===== src/rtl/adc733_frame_scheduler.sv =====
// -----------------------------------------------------------------------------
// adc733_frame_scheduler
//
// Purpose:
//   Drives the adc733 wrapper in capture mode. A free-running period counter
//   produces a tick every PERIOD cycles; each tick seen while waiting issues a
//   one-cycle SYNC that starts a conversion. The per-channel samples returned
//   on RD_EN/DATA_O/CHANNEL are collected into a frame buffer. A complete
//   frame is offered downstream over a valid/ready handshake. Collection is
//   abandoned if the frame does not complete within TIMEOUT cycles.
//
// Ports:
//   clk, rst        clock, asynchronous active-high reset
//   enable          1 = run scheduling, 0 = hold in IDLE
//   op_mode_i       wrapper OP_MODE (1 = data mode); run = enable & op_mode_i
//   rd_en_i         one-cycle sample strobe from the wrapper
//   data_i          sample value, qualified by rd_en_i
//   channel_i       sample channel index, qualified by rd_en_i
//   sync_o          one-cycle conversion start to the wrapper
//   frame_valid_o   frame_data_o holds a complete frame
//   frame_ready_i   consumer accepts the frame when high with frame_valid_o
//   frame_data_o    channel k at bits [k*DW +: DW]
//   timeout_o       one-cycle pulse: frame abandoned on timeout
//   chan_err_o      one-cycle pulse: unexpected/duplicate/out-of-range sample
//   overrun_cnt_o   ticks that could not start a conversion, saturating
// -----------------------------------------------------------------------------
module adc733_frame_scheduler #(
   parameter int NUM_CH  = 6,
   parameter int DW      = 16,
   parameter int PERIOD  = 16384,
   parameter int TIMEOUT = 4096
) (
   input  logic                 clk,
   input  logic                 rst,
   input  logic                 enable,
   input  logic                 op_mode_i,
   input  logic                 rd_en_i,
   input  logic [DW-1:0]        data_i,
   input  logic [2:0]           channel_i,
   output logic                 sync_o,
   output logic                 frame_valid_o,
   input  logic                 frame_ready_i,
   output logic [NUM_CH*DW-1:0] frame_data_o,
   output logic                 timeout_o,
   output logic                 chan_err_o,
   output logic [7:0]           overrun_cnt_o
);

   localparam int PW = $clog2(PERIOD);
   // +1 keeps the width at least one bit when TIMEOUT is 1.
   localparam int TW = $clog2(TIMEOUT + 1);

   localparam logic [1:0] S_IDLE    = 2'd0;
   localparam logic [1:0] S_WAIT    = 2'd1;
   localparam logic [1:0] S_COLLECT = 2'd2;
   localparam logic [1:0] S_HOLD    = 2'd3;

   logic [1:0]                  state_q, state_d;
   logic [PW-1:0]               per_cnt_q, per_cnt_d;
   logic [TW-1:0]               tmo_cnt_q, tmo_cnt_d;
   logic [NUM_CH-1:0]           mask_q, mask_d;
   logic                        sync_q, sync_d;
   logic                        tmo_q, tmo_d;
   logic                        err_q, err_d;
   logic [7:0]                  ovr_q, ovr_d;
   logic [NUM_CH-1:0][DW-1:0]   slot_q, slot_d;

   logic              run;
   logic              tick;
   logic [NUM_CH-1:0] hit;
   logic              in_range;
   logic              dup;
   logic              accept;
   logic [NUM_CH-1:0] wr_en;

   assign run  = enable & op_mode_i;
   assign tick = run && (per_cnt_q == PW'(PERIOD - 1));

   // One-hot decode of the incoming channel; indices >= NUM_CH decode to zero.
   for (genvar gi = 0; gi < NUM_CH; gi++) begin : g_hit
      assign hit[gi] = (channel_i == 3'(gi));
   end

   assign in_range = |hit;
   assign dup      = |(hit & mask_q);
   assign accept   = run && rd_en_i && (state_q == S_COLLECT) && in_range && !dup;
   assign wr_en    = accept ? hit : '0;

   always_comb begin
      per_cnt_d = '0;
      if (run) begin
         per_cnt_d = tick ? '0 : per_cnt_q + PW'(1);
      end
   end

   always_comb begin
      slot_d = slot_q;
      for (int k = 0; k < NUM_CH; k++) begin
         if (wr_en[k]) begin
            slot_d[k] = data_i;
         end
      end
   end

   always_comb begin
      state_d   = state_q;
      mask_d    = mask_q;
      tmo_cnt_d = tmo_cnt_q;
      sync_d    = 1'b0;
      tmo_d     = 1'b0;
      err_d     = 1'b0;
      ovr_d     = ovr_q;
      if (!run) begin
         state_d   = S_IDLE;
         mask_d    = '0;
         tmo_cnt_d = '0;
      end else begin
         // Any tick that does not land in WAIT is a missed conversion slot,
         // including one coinciding with the consumer accepting a frame.
         if (tick && (state_q != S_WAIT) && (ovr_q != 8'hFF)) begin
            ovr_d = ovr_q + 8'd1;
         end
         case (state_q)
            S_IDLE: begin
               state_d = S_WAIT;
            end
            S_WAIT: begin
               err_d = rd_en_i;
               if (tick) begin
                  sync_d    = 1'b1;
                  mask_d    = '0;
                  tmo_cnt_d = '0;
                  state_d   = S_COLLECT;
               end
            end
            S_COLLECT: begin
               err_d  = rd_en_i && !accept;
               mask_d = mask_q | wr_en;
               // Completion is checked first so a last sample arriving on the
               // expiry cycle still yields a frame.
               if (&mask_d) begin
                  state_d = S_HOLD;
               end else if (tmo_cnt_q == TW'(TIMEOUT - 1)) begin
                  tmo_d   = 1'b1;
                  state_d = S_WAIT;
               end else begin
                  tmo_cnt_d = tmo_cnt_q + TW'(1);
               end
            end
            default: begin
               err_d = rd_en_i;
               if (frame_ready_i) begin
                  state_d = S_WAIT;
               end
            end
         endcase
      end
   end

   always_ff @(posedge clk or posedge rst) begin
      if (rst) begin
         state_q   <= S_IDLE;
         per_cnt_q <= '0;
         tmo_cnt_q <= '0;
         mask_q    <= '0;
         sync_q    <= 1'b0;
         tmo_q     <= 1'b0;
         err_q     <= 1'b0;
         ovr_q     <= 8'd0;
         slot_q    <= '0;
      end else begin
         state_q   <= state_d;
         per_cnt_q <= per_cnt_d;
         tmo_cnt_q <= tmo_cnt_d;
         mask_q    <= mask_d;
         sync_q    <= sync_d;
         tmo_q     <= tmo_d;
         err_q     <= err_d;
         ovr_q     <= ovr_d;
         slot_q    <= slot_d;
      end
   end

   assign sync_o        = sync_q;
   assign timeout_o     = tmo_q;
   assign chan_err_o    = err_q;
   assign overrun_cnt_o = ovr_q;
   assign frame_valid_o = (state_q == S_HOLD);
   assign frame_data_o  = slot_q;

endmodule

===== config.mk =====
export PLATFORM = asap7
export DESIGN_NAME = adc733_frame_scheduler
export DESIGN_NICKNAME = d
export VERILOG_FILES = /design/src/rtl/adc733_frame_scheduler.sv
export SDC_FILE = /design/constraint.sdc
export NUM_CORES = 1
export LEC_CHECK = 0
export CAP_MARGIN = 10
export CORE_MARGIN = 2
export CORE_UTILIZATION = 50
export CORNER = TC
export DETAILED_ROUTE_END_ITERATION = 10
export DONT_BUFFER_PORTS = 1
export HOLD_SLACK_MARGIN = 3.0
export PLACE_DENSITY = 0.68
export SLEW_MARGIN = 10
export SYNTH_ARGS = -nofsm -noshare
export SYNTH_HDL_FRONTEND = slang
export SYNTH_SLANG_ARGS = --single-unit

===== constraint.sdc =====
# times in ps, capacitances in fF
create_clock -name clk -period 550 [get_ports clk]
set_input_delay 27.5 -clock clk [delete_from_list [all_inputs] [get_ports clk]]
set_output_delay 27.5 -clock clk [all_outputs]
set_load 0.5 [all_outputs]

==> impl_metrics.toml, run 1 <==
[status]
status = "finished, final reports clean"

[cts]
cts_root_buf = "BUFx4"
cts_sinks = 142
cts_tree = "done"
cts_made_buffers = 17
clockBufferDepth = 2
htree_levels = 4
clk_pin_slew_ps = 16
clk_latency_ps = 86

[placement]
io_buffers = 0
hpwl_mm = 1.690
dp_slack_ps = 127.1
place.gp.congestion = 0.5820

[power]
comb_power_share = 0.075
powerDensity_nw_per_um2 = 4148
pwr-share-seq = 0.343
clkPwrFrac = 0.582
ir_worst_vdd_mv = 1.658
swShare = 0.3076
p_int_uw = 346.1
power_switching_uw = 153.8
leakagePower_nw = 92.12

[finish]
syn_to_final_growth_pct = 20.32
fin_nets = 949
diodes = 0
fin_util = 0.6211
fill_cells = 977
drive_gt1_frac = 0.3020

[synth]
yosys.area_share.simple = 0.1058
syn_inst = 688
synth_warnings = 1
synth_area_um2 = 100.2
synth-compound-area-share = 0.2591
ys_seq_area_frac = 0.5373
synth_fa_ha_area_frac = 0
synthFlopType = "DFFASRHQNx1"
ys_ff_latch = 142
synth_xor_area_frac = 0.01295
synth_comb_area_leader = "compound AO/OA/AOI/OAI gates"
ys_types = 34
async_flop_share = 1.000
avgSynthCellArea_um2 = 0.1456

[critical_path]
required_ps = 629
critical_path.endpoint_type = "flip-flop"
start_kind = "flip-flop"
path_class = "flip-flop to flip-flop"
crit_chain = "INVx1 -> AND5x1 -> OA21x2 -> NAND2x1 -> OR4x1 -> OA21x2 -> BUFx2"
cp_slowest_stage_delay_ps = 92
rrSetupSlack_ps = 105
cp-startpoint = "state_q[1]"
cp_max_fo = 35
crit_top_cell = "OA21x2"
slowest_stage = "OR4x1"
r2r-start = "state_q[1]"
arrival_ps = 524

[floorplanning]
start_util = 0.5162
num_io_pins = 133
core-area_um2 = 194.1
die_w_um = 18.15
die_h_um = 18.15
die-area_um2 = 329.6
num_rows = 51

[timing]
skew_ps = 8.006
fmax_mhz = 2248
fin_crit_sh = 0.8087
fin_setup_tns_ps = 0
timing.slew.headroom = 0.5125
worst_pin_slew_ps = 156.0
layout_setup_ws_ps = 105.2
rsz0062_at_grt = "no"
hold_viol_final = 0
setup_viol = 0
slew_viol_final = 0
fin_crit_ps = 444.8

[grt]
first_global_vias = 6784
top_usage_layer = "M3"
grt_max_degree = 69
grt_overflow_total = 0
grtUsagem3 = 0.1973
m2_usage = 0.1921
grt_pass1_wl_mm = 3.806
gr-usage-m4 = 0.03629
grt_use_total = 0.09184

[detailed_routing]
remaining_drc_errors = 0
wirelength_mm = 2.511
routedWlPerCell_um = 2.417
initialDrtViolationCount = 209
via_per_inst = 7.116
postRouteAntennaNets = 0
drt-pass1-iter-count = 4
vias = 7394

[run]
cap_violations = 0

[worst_hold_path]
hold_class = "input pin to flip-flop"
worst_hold_startpoint = "rd_en_i"
worst max-delay path: cells and delay by family, from the launching register on:
| family | cells | cell delay (ps) |
|---|---|---|
| and+or+nand+nor | 3 | 177 |
| buffers and inverters | 2 | 46 |
| DFF | 1 | 82 |
| AOI/OAI and AO/OA | 2 | 124 |
routing by layer:
metal / up-vias / routed length, um
M1: 2610 / -
M2: 4089 / 795
M3: 599 / 1285
M4: 96 / 349
M5: 0 / 81
M6: 0 / 0
M7: - / 0
stage by stage:
stage / std cells / hold WS, ps / instance area, um2 / total power, mW
floorplan: 829 / 29.13 / 106.3 / 0.1967
global placement: 904 / 30.02 / 107.4 / 0.1975
detailed placement: 904 / 29.79 / 107.4 / 0.1977
CTS: 1039 / 5.206 / 120.5 / 0.5022
global route: 1039 / 4.965 / 120.5 / 0.5141
finish: 1039 / 8.731 / 120.5 / 0.5000
cell families (layout without fill, tap and decap cells):
family | Yosys count | count (layout)
buffers and inverters | 168 | 276
AO/OA/AOI/OAI | 253 | 253
XOR/XNOR | 8 | 8
flip-flops | 142 | 142
AND/OR/NAND/NOR | 116 | 116
other | 1 | 142
power by group through the flow:
stage	clock network, mW	logic, mW	registers (mW)
6_report	0.291	0.0375	0.172
5_1_grt	0.303	0.0398	0.171
4_1_cts	0.294	0.0369	0.172
3_5_place_dp	0	0.0219	0.176
3_3_place_gp	0	0.0217	0.176
2_1_floorplan	0	0.0210	0.176
synthesized netlist by cell type, types with 2 or more instances:
library cell	number	area, um2
OA21x2	99	10.10
AO221x1	3	0.4374
INVx1	133	5.817
OR5x1	2	0.2333
OAI21x1	5	0.5832
NOR2x1	9	0.7873
NAND2x1	14	1.225
XOR2x2	3	0.4811
AND5x1	2	0.2333
OR2x2	13	1.137
XNOR2x2	4	0.6415
AOI211x1	8	1.400
AOI22x1	2	0.2916
AND3x1	19	1.662
OAI22x1	7	1.021
AOI21x1	9	1.050
DFFASRHQNx1	142	53.83
AND2x2	16	1.400
AND4x1	4	0.4082
BUFx2	33	2.406
OR3x1	21	1.837
OR4x1	15	1.531
AO21x1	114	9.973
state kept, by name, summed over array words and instances (netlist names):
register,cells
per_cnt_q,14
mask_q,6
chan_err_o,1
overrun_cnt_o,8
sync_o,1
frame_data_o,96
state_q,2
timeout_o,1
tmo_cnt_q,13
final timing paths:
path,endpoint,cells past startpoint
max,frame_data_o[1],7
min in group asynchronous,tmo_cnt_q[5],5
min,frame_data_o[93],4
max in group asynchronous,frame_data_o[25],5
min reg2reg,mask_q[0],1
max reg2reg,frame_data_o[1],7
layout by cell type (no fill, tap or decap), types with 5 or more instances in the layout:
master / count
AND2x2: 16
AND3x1: 19
AO21x1: 114
AOI211x1: 8
AOI21x1: 9
BUFx10: 19
BUFx2: 105
BUFx3: 8
DFFASRHQNx1: 142
INVx1: 132
NAND2x1: 14
NOR2x1: 9
OA21x2: 99
OAI21x1: 5
OAI22x1: 7
OR2x2: 13
OR3x1: 21
OR4x1: 15
TIEHIx1: 142
final cells by class:
class	instances	area, um2	share of cell area
Clock buffer	23	4.199	0.03484
Sequential cell	142	53.83	0.4466
Tap cell	102	2.974	0.02468
Tie cell	142	6.211	0.05153
Inverter	133	5.861	0.04863
Timing Repair Buffer	111	8.311	0.06895
Multi-Input combinational cell	377	37.85	0.3140
Clock inverter	9	1.298	0.01077
timing repair:
item	4_1_cts	5_1_grt
endpoints found under the hold margin	215	0
setup buffers	0	0
hold buffers	103	0
Note: power is estimated with default switching activity, not from simulation.
==> run 2: changes to the inputs <==
Settings changed: ABC_AREA from default to 1, PLACE_DENSITY 0.68 to 0.7.
Clock period 550 ps to 400 ps, I/O delays scaled along.
==> run 2 against run 1 <==
  * First-iteration DRC count down 28%
  * Critical endpoint is now tmo_cnt_q[5]
  * Clock power increased by 37%
  * Via count decreased by 6.8%
  * Final area grew 2.9%
  * Largest power group unchanged
  * Register-to-register slack got worse by 77 ps
  * Sequential power increased by 56%
==> impl_metrics.toml, run 2 <==
[timing]
skew_ps = 5.853
hold_viol_final = 0
setup_viol = 0
fin_crit_sh = 0.9290
fmax_mhz = 2691
fin_setup_tns_ps = 0
fin_crit_ps = 371.6
slew_viol_final = 0
rsz0062_at_grt = "no"
worst_pin_slew_ps = 189.4
timing.slew.headroom = 0.4081

[critical_path]
start_kind = "flip-flop"
path_class = "flip-flop to flip-flop"
arrival_ps = 435
critical_path.endpoint_type = "flip-flop"
cp_max_fo = 14
required_ps = 464

[placement]
io_buffers = 0
place_inst = 994
hpwl_mm = 1.556
post_dp_cell_area_um2 = 113.3
place.gp.congestion = 0.5504

[synth]
synth_fa_ha_area_frac = 0
synth.area.top_cells = "DFFASRHQNx1, NOR2x1, AO21x1"
yosysTopAreaCell = "DFFASRHQNx1"
avgSynthCellArea_um2 = 0.1378
synth-compound-area-share = 0.1418
ys_types = 30
synth_warnings = 1
synthFlopType = "DFFASRHQNx1"
syn_inst = 761
synth_area_um2 = 104.9
ys_seq_area_frac = 0.5133
yosys.area_share.simple = 0.2398
ys_ff_latch = 142
synth_xor_area_frac = 0.006118
async_flop_share = 1.000
synth_most_common_cell = "INVx1"
ys_top_cells_by_count = "INVx1, DFFASRHQNx1, NOR2x1, AO21x1, NAND2x1"
synth_top_area_frac = 0.5133
synth_comb_area_leader = "simple AND/OR/NAND/NOR gates"

[grt]
grt_overflow_total = 0
grt_use_total = 0.07578
first_global_vias = 6144
grt_max_degree = 86
grt_pass1_wl_mm = 3.313

[finish]
mostFrequentLayoutCell = "INVx1"
fin_nets = 998
largest_register_ff_count = 96
design_area_um2 = 124.0
syn_to_final_growth_pct = 18.30
drive_gt1_frac = 0.1673
fill_cells = 1094
layout_common_cells = "INVx1, DFFASRHQNx1, TIEHIx1"
stdcell_count = 1092
diodes = 0

[floorplanning]
num_rows = 53
die_h_um = 18.48
num_io_pins = 133
core-area_um2 = 206.3
die-area_um2 = 341.5
die_w_um = 18.48
start_util = 0.5082

[power]
powerDensity_nw_per_um2 = 6091
leakagePower_nw = 87.47
ir_worst_vdd_mv = 2.809

[detailed_routing]
via_per_inst = 6.311
drt-pass1-iter-count = 6
remaining_drc_errors = 0
wirelength_mm = 2.132
routedWlPerCell_um = 1.952
postRouteAntennaNets = 0
vias = 6892
initialDrtViolationCount = 151

[cts]
clk_pin_slew_ps = 17
cts_root_buf = "BUFx4"
cts_sinks = 142
cts_tree = "done"
clockBufferDepth = 2
htree_levels = 4
clk_latency_ps = 84
cts_made_buffers = 17

[status]
status = "finished, final reports clean"

[worst_hold_path]
hold_class = "input pin to flip-flop"

[run]
cap_violations = 0
-- run 2: stage by stage --
stage | util | setup WS, ps | power, mW | hold slack, ps
global route | 0.6012 | 7.862 | 0.7793 | 4.014
detailed placement | 0.5492 | 17.04 | 0.3489 | 23.05
global placement | 0.5492 | 23.51 | 0.3484 | 22.86
CTS | 0.5971 | 13.15 | 0.7576 | 3.343
floorplan | - | 25.85 | 0.3397 | 22.33
finish | 0.6012 | 28.39 | 0.7555 | 5.333
-- run 2: cell families (layout without fill, tap and decap cells) --
| kind of cell | after synthesis | count (layout) |
|---|---|---|
| AND/OR/NAND/NOR | 256 | 256 |
| AO/OA/AOI/OAI | 154 | 154 |
| buffers and inverters | 204 | 288 |
| other | 1 | 142 |
| XOR/XNOR | 4 | 4 |
| flip-flops | 142 | 142 |
-- run 2: worst max-delay path, cell delays in order, from the launching register on --
cell and delay, ps:
DFFASRHQNx1 79, INVx3 20, NOR2x2 15, NAND2x1 17, NOR2x1 13, NAND2x1 14, NOR2x1 16, NAND2x2 28
OAI21x1 21, NAND2x1 22, NOR3x1 22, AOI21x1 19, BUFx10 33, NAND2x1 15, NAND2x1 12
-- run 2: timing repair --
item	in CTS	in global routing
setup endpoints to repair	0	12
setup buffers	0	4
endpoints found under the hold margin	194	13
hold buffers	56	6
-- run 2: final timing paths --
| check | startpoint | end | slack (ps) | depth (start not counted) |
|---|---|---|---|---|
| min | data_i[13] | frame_data_o[93] | 5 | 4 |
| min in group asynchronous | rst | frame_data_o[47] | 14 | 6 |
| max reg2reg | state_q[0] | tmo_cnt_q[5] | 28 | 14 |
| min reg2reg | tmo_cnt_q[12] | tmo_cnt_q[12] | 66 | 1 |
| max in group asynchronous | rst | frame_data_o[88] | 310 | 6 |
| max | state_q[0] | tmo_cnt_q[5] | 28 | 14 |
-- run 2: layout make-up --
cell class	instances	area (um2)	area share
clock inverter	14	2.158	0.01740
tie	142	6.211	0.05007
inverter	177	7.917	0.06382
multi-input combinational	414	40.66	0.3278
clock buffer	18	3.543	0.02856
timing repair buffer	79	6.634	0.05348
sequential	142	53.83	0.4339
tap	106	3.091	0.02492
-- run 2: power breakdown --
group	switching, mW	total [mW]	internal, mW
Sequential	0.00575	0.269	0.263
Clock	0.195	0.400	0.206
Combinational	0.0595	0.0865	0.0269
Total	0.260	0.756	0.495
-- run 2: metal layers --
layer / wire length (um) / vias up / GRT usage
M1: - / 2585 / -
M2: 766 / 3794 / 0.1708
M3: 1061 / 433 / 0.1529
M4: 237 / 80 / 0.02949
M5: 67 / 0 / 0.01710
M6: 0 / 0 / 0
M7: 0 / - / 0
==> run 3: changes to the inputs <==
Clock period 400 ps to 330 ps, I/O delays scaled along.
==> run 3 against run 2 <==
  * Clock skew rose by 0.056 ps
  * Worst setup slack worse by 44 ps
  * Largest cell class unchanged
  * Critical endpoint is now tmo_cnt_q[7]
  * Highest routed layer unchanged
  * Global-route usage grew 0.36 points
  * The flow now finishes with violations (setup timing)
  * Sequential share of layout area fell by 1.9 points
  * Final area rose by 4.6%
  * Hold slack got worse by 1.6 ps
==> impl_metrics.toml, run 3 (same netlist as run 2, synthesis figures left out) <==
[cts]
cts_tree = "done"
cts_sinks = 142
htree_levels = 4
clockBufferDepth = 2
clk_pin_slew_ps = 17
clk_latency_ps = 84
cts_made_buffers = 17
cts_root_buf = "BUFx4"

[finish]
layout_common_cells = "INVx1, DFFASRHQNx1, TIEHIx1"
syn_to_final_growth_pct = 23.71
fin_nets = 1059
drive_gt1_frac = 0.2225
largest_register_ff_count = 96
mostFrequentLayoutCell = "INVx1"
design_area_um2 = 129.7
diodes = 0

[power]
ir_worst_vdd_mv = 4.299
p_int_uw = 616.2
clkPwrFrac = 0.518
leakagePower_nw = 100.5
swShare = 0.3266
powerDensity_nw_per_um2 = 7056
comb_power_share = 0.127
power_switching_uw = 298.9
total_power_uw = 915.3
pwr-share-seq = 0.355

[placement]
dp_slack_ps = -15.86
io_buffers = 0
post_dp_cell_area_um2 = 116.3
hpwl_mm = 1.608
place.gp.congestion = 0.5389

[timing]
fin_crit_sh = 1.046
skew_ps = 5.909
layout_setup_ws_ps = -15.23
fmax_mhz = 2897
rsz0062_at_grt = "yes"
slew_viol_final = 0
setup_viol = 33
worst_pin_slew_ps = 143.7
whs_ps = 3.738
timing.slew.headroom = 0.5509
fin_setup_tns_ps = -206.0
fin_crit_ps = 345.2
hold_viol_final = 0

[critical_path]
critical_path.endpoint_type = "flip-flop"
start_kind = "flip-flop"
rrSetupSlack_ps = -15
r2r-start = "state_q[0]"
arrival_ps = 408
path_class = "flip-flop to flip-flop"
cp_max_fo = 8
worst-r2r-cell-count = 14
required_ps = 393
timing.rr.end = "tmo_cnt_q[7]"

[floorplanning]
die_w_um = 18.48
num_io_pins = 133
die-area_um2 = 341.5
core-area_um2 = 206.3
num_rows = 53
start_util = 0.5082
die_h_um = 18.48

[status]
status = "finished with violations"
violations = "setup timing"

[worst_hold_path]
worst_hold_startpoint = "data_i[12]"
whs_path_depth = 4
hold_class = "input pin to flip-flop"
hold_end = "frame_data_o[60]"

[detailed_routing]
initialDrtViolationCount = 182
via_per_inst = 6.340
remaining_drc_errors = 0
wirelength_mm = 2.357
postRouteAntennaNets = 0
routedWlPerCell_um = 2.044
drt-pass1-iter-count = 4
vias = 7310

[run]
cap_violations = 0

[grt]
grt_pass1_wl_mm = 3.472
grt_use_total = 0.07941
grt_max_degree = 66
first_global_vias = 6450
grt_overflow_total = 0
[run 3: cell types whose count changed in the layout (fill, tap and decap cells not counted), moves of 3 or more]
| cell | change |
|---|---|
| BUFx6f | +9 |
| BUFx2 | +18 |
| NAND2x1 | -6 |
| INVx3 | +3 |
| BUFx10 | +3 |
| NAND2x2 | +6 |
| BUFx3 | +32 |
[run 3: how the worst max path moves through the flow]
stage,slack (ps),endpoint,start
final,-15,tmo_cnt_q[7],state_q[0]
after global routing,-27,tmo_cnt_q[5],state_q[0]
after CTS,-13,tmo_cnt_q[7],state_q[0]
after detailed placement,-16,tmo_cnt_q[7],state_q[0]
after global placement,-12,tmo_cnt_q[6],state_q[0]
after floorplan,-44,tmo_cnt_q[0],state_q[0]
[run 3: cell type report]
class                   count  area [um2]
clock buffers              21       3.893
repair buffers            140       12.55
flip-flops and latches    142       53.83
multi-input cells         414       41.20
clock inverters            11       1.021
well taps                 106       3.091
inverters                 177       7.917
tie cells                 142       6.211
fillers                  1045       76.60
[run 3: critical path, stage by stage, from the launching register on]
cell and delay, ps:
DFFASRHQNx1 74, INVx3 17, NOR2x2 12, NAND2x1 12, NOR2x1 12, NAND2x1 14, NOR2x1 17, NAND2x2 27
OAI21x1 18, NAND2x1 19, NOR3x1 20, AOI21x1 23, BUFx6f 30, NAND2x1 13, NAND2x1 11
[run 3: through the flow]
step	utilization	instances
final	0.6287	1153
after CTS	0.6190	1139
after floorplan	-	902
after global routing	0.6287	1153
after detailed placement	0.5638	1025
after global placement	0.5638	1025
[run 3: per-layer routing]
layer,global-route usage,up-vias,routed length (um)
M3,0.1697,513,1208
M1,-,2706,-
M6,0,0,0
M4,0.03268,83,287
M7,0,-,0
M2,0.1658,4008,786
M5,0.01815,0,74
[run 3: power groups by stage]
| stage | sequential [mW] | combinational [mW] | clock [mW] |
|---|---|---|---|
| 6_report | 0.325 | 0.117 | 0.474 |
| 4_1_cts | 0.325 | 0.115 | 0.476 |
| 3_3_place_gp | 0.333 | 0.0956 | 0 |
| 5_1_grt | 0.325 | 0.124 | 0.493 |
| 3_5_place_dp | 0.333 | 0.0960 | 0 |
| 2_1_floorplan | 0.333 | 0.0789 | 0 |
[run 3: what timing repair did]
| action | 4_1_cts | 5_1_grt |
|---|---|---|
| setup buffers | 5 | 3 |
| hold buffers | 76 | 2 |
| pin swaps | 6 | 6 |
| hold endpoints to repair | 174 | 14 |
| cloned | 1 | 9 |
| endpoints found under the setup margin | 79 | 84 |
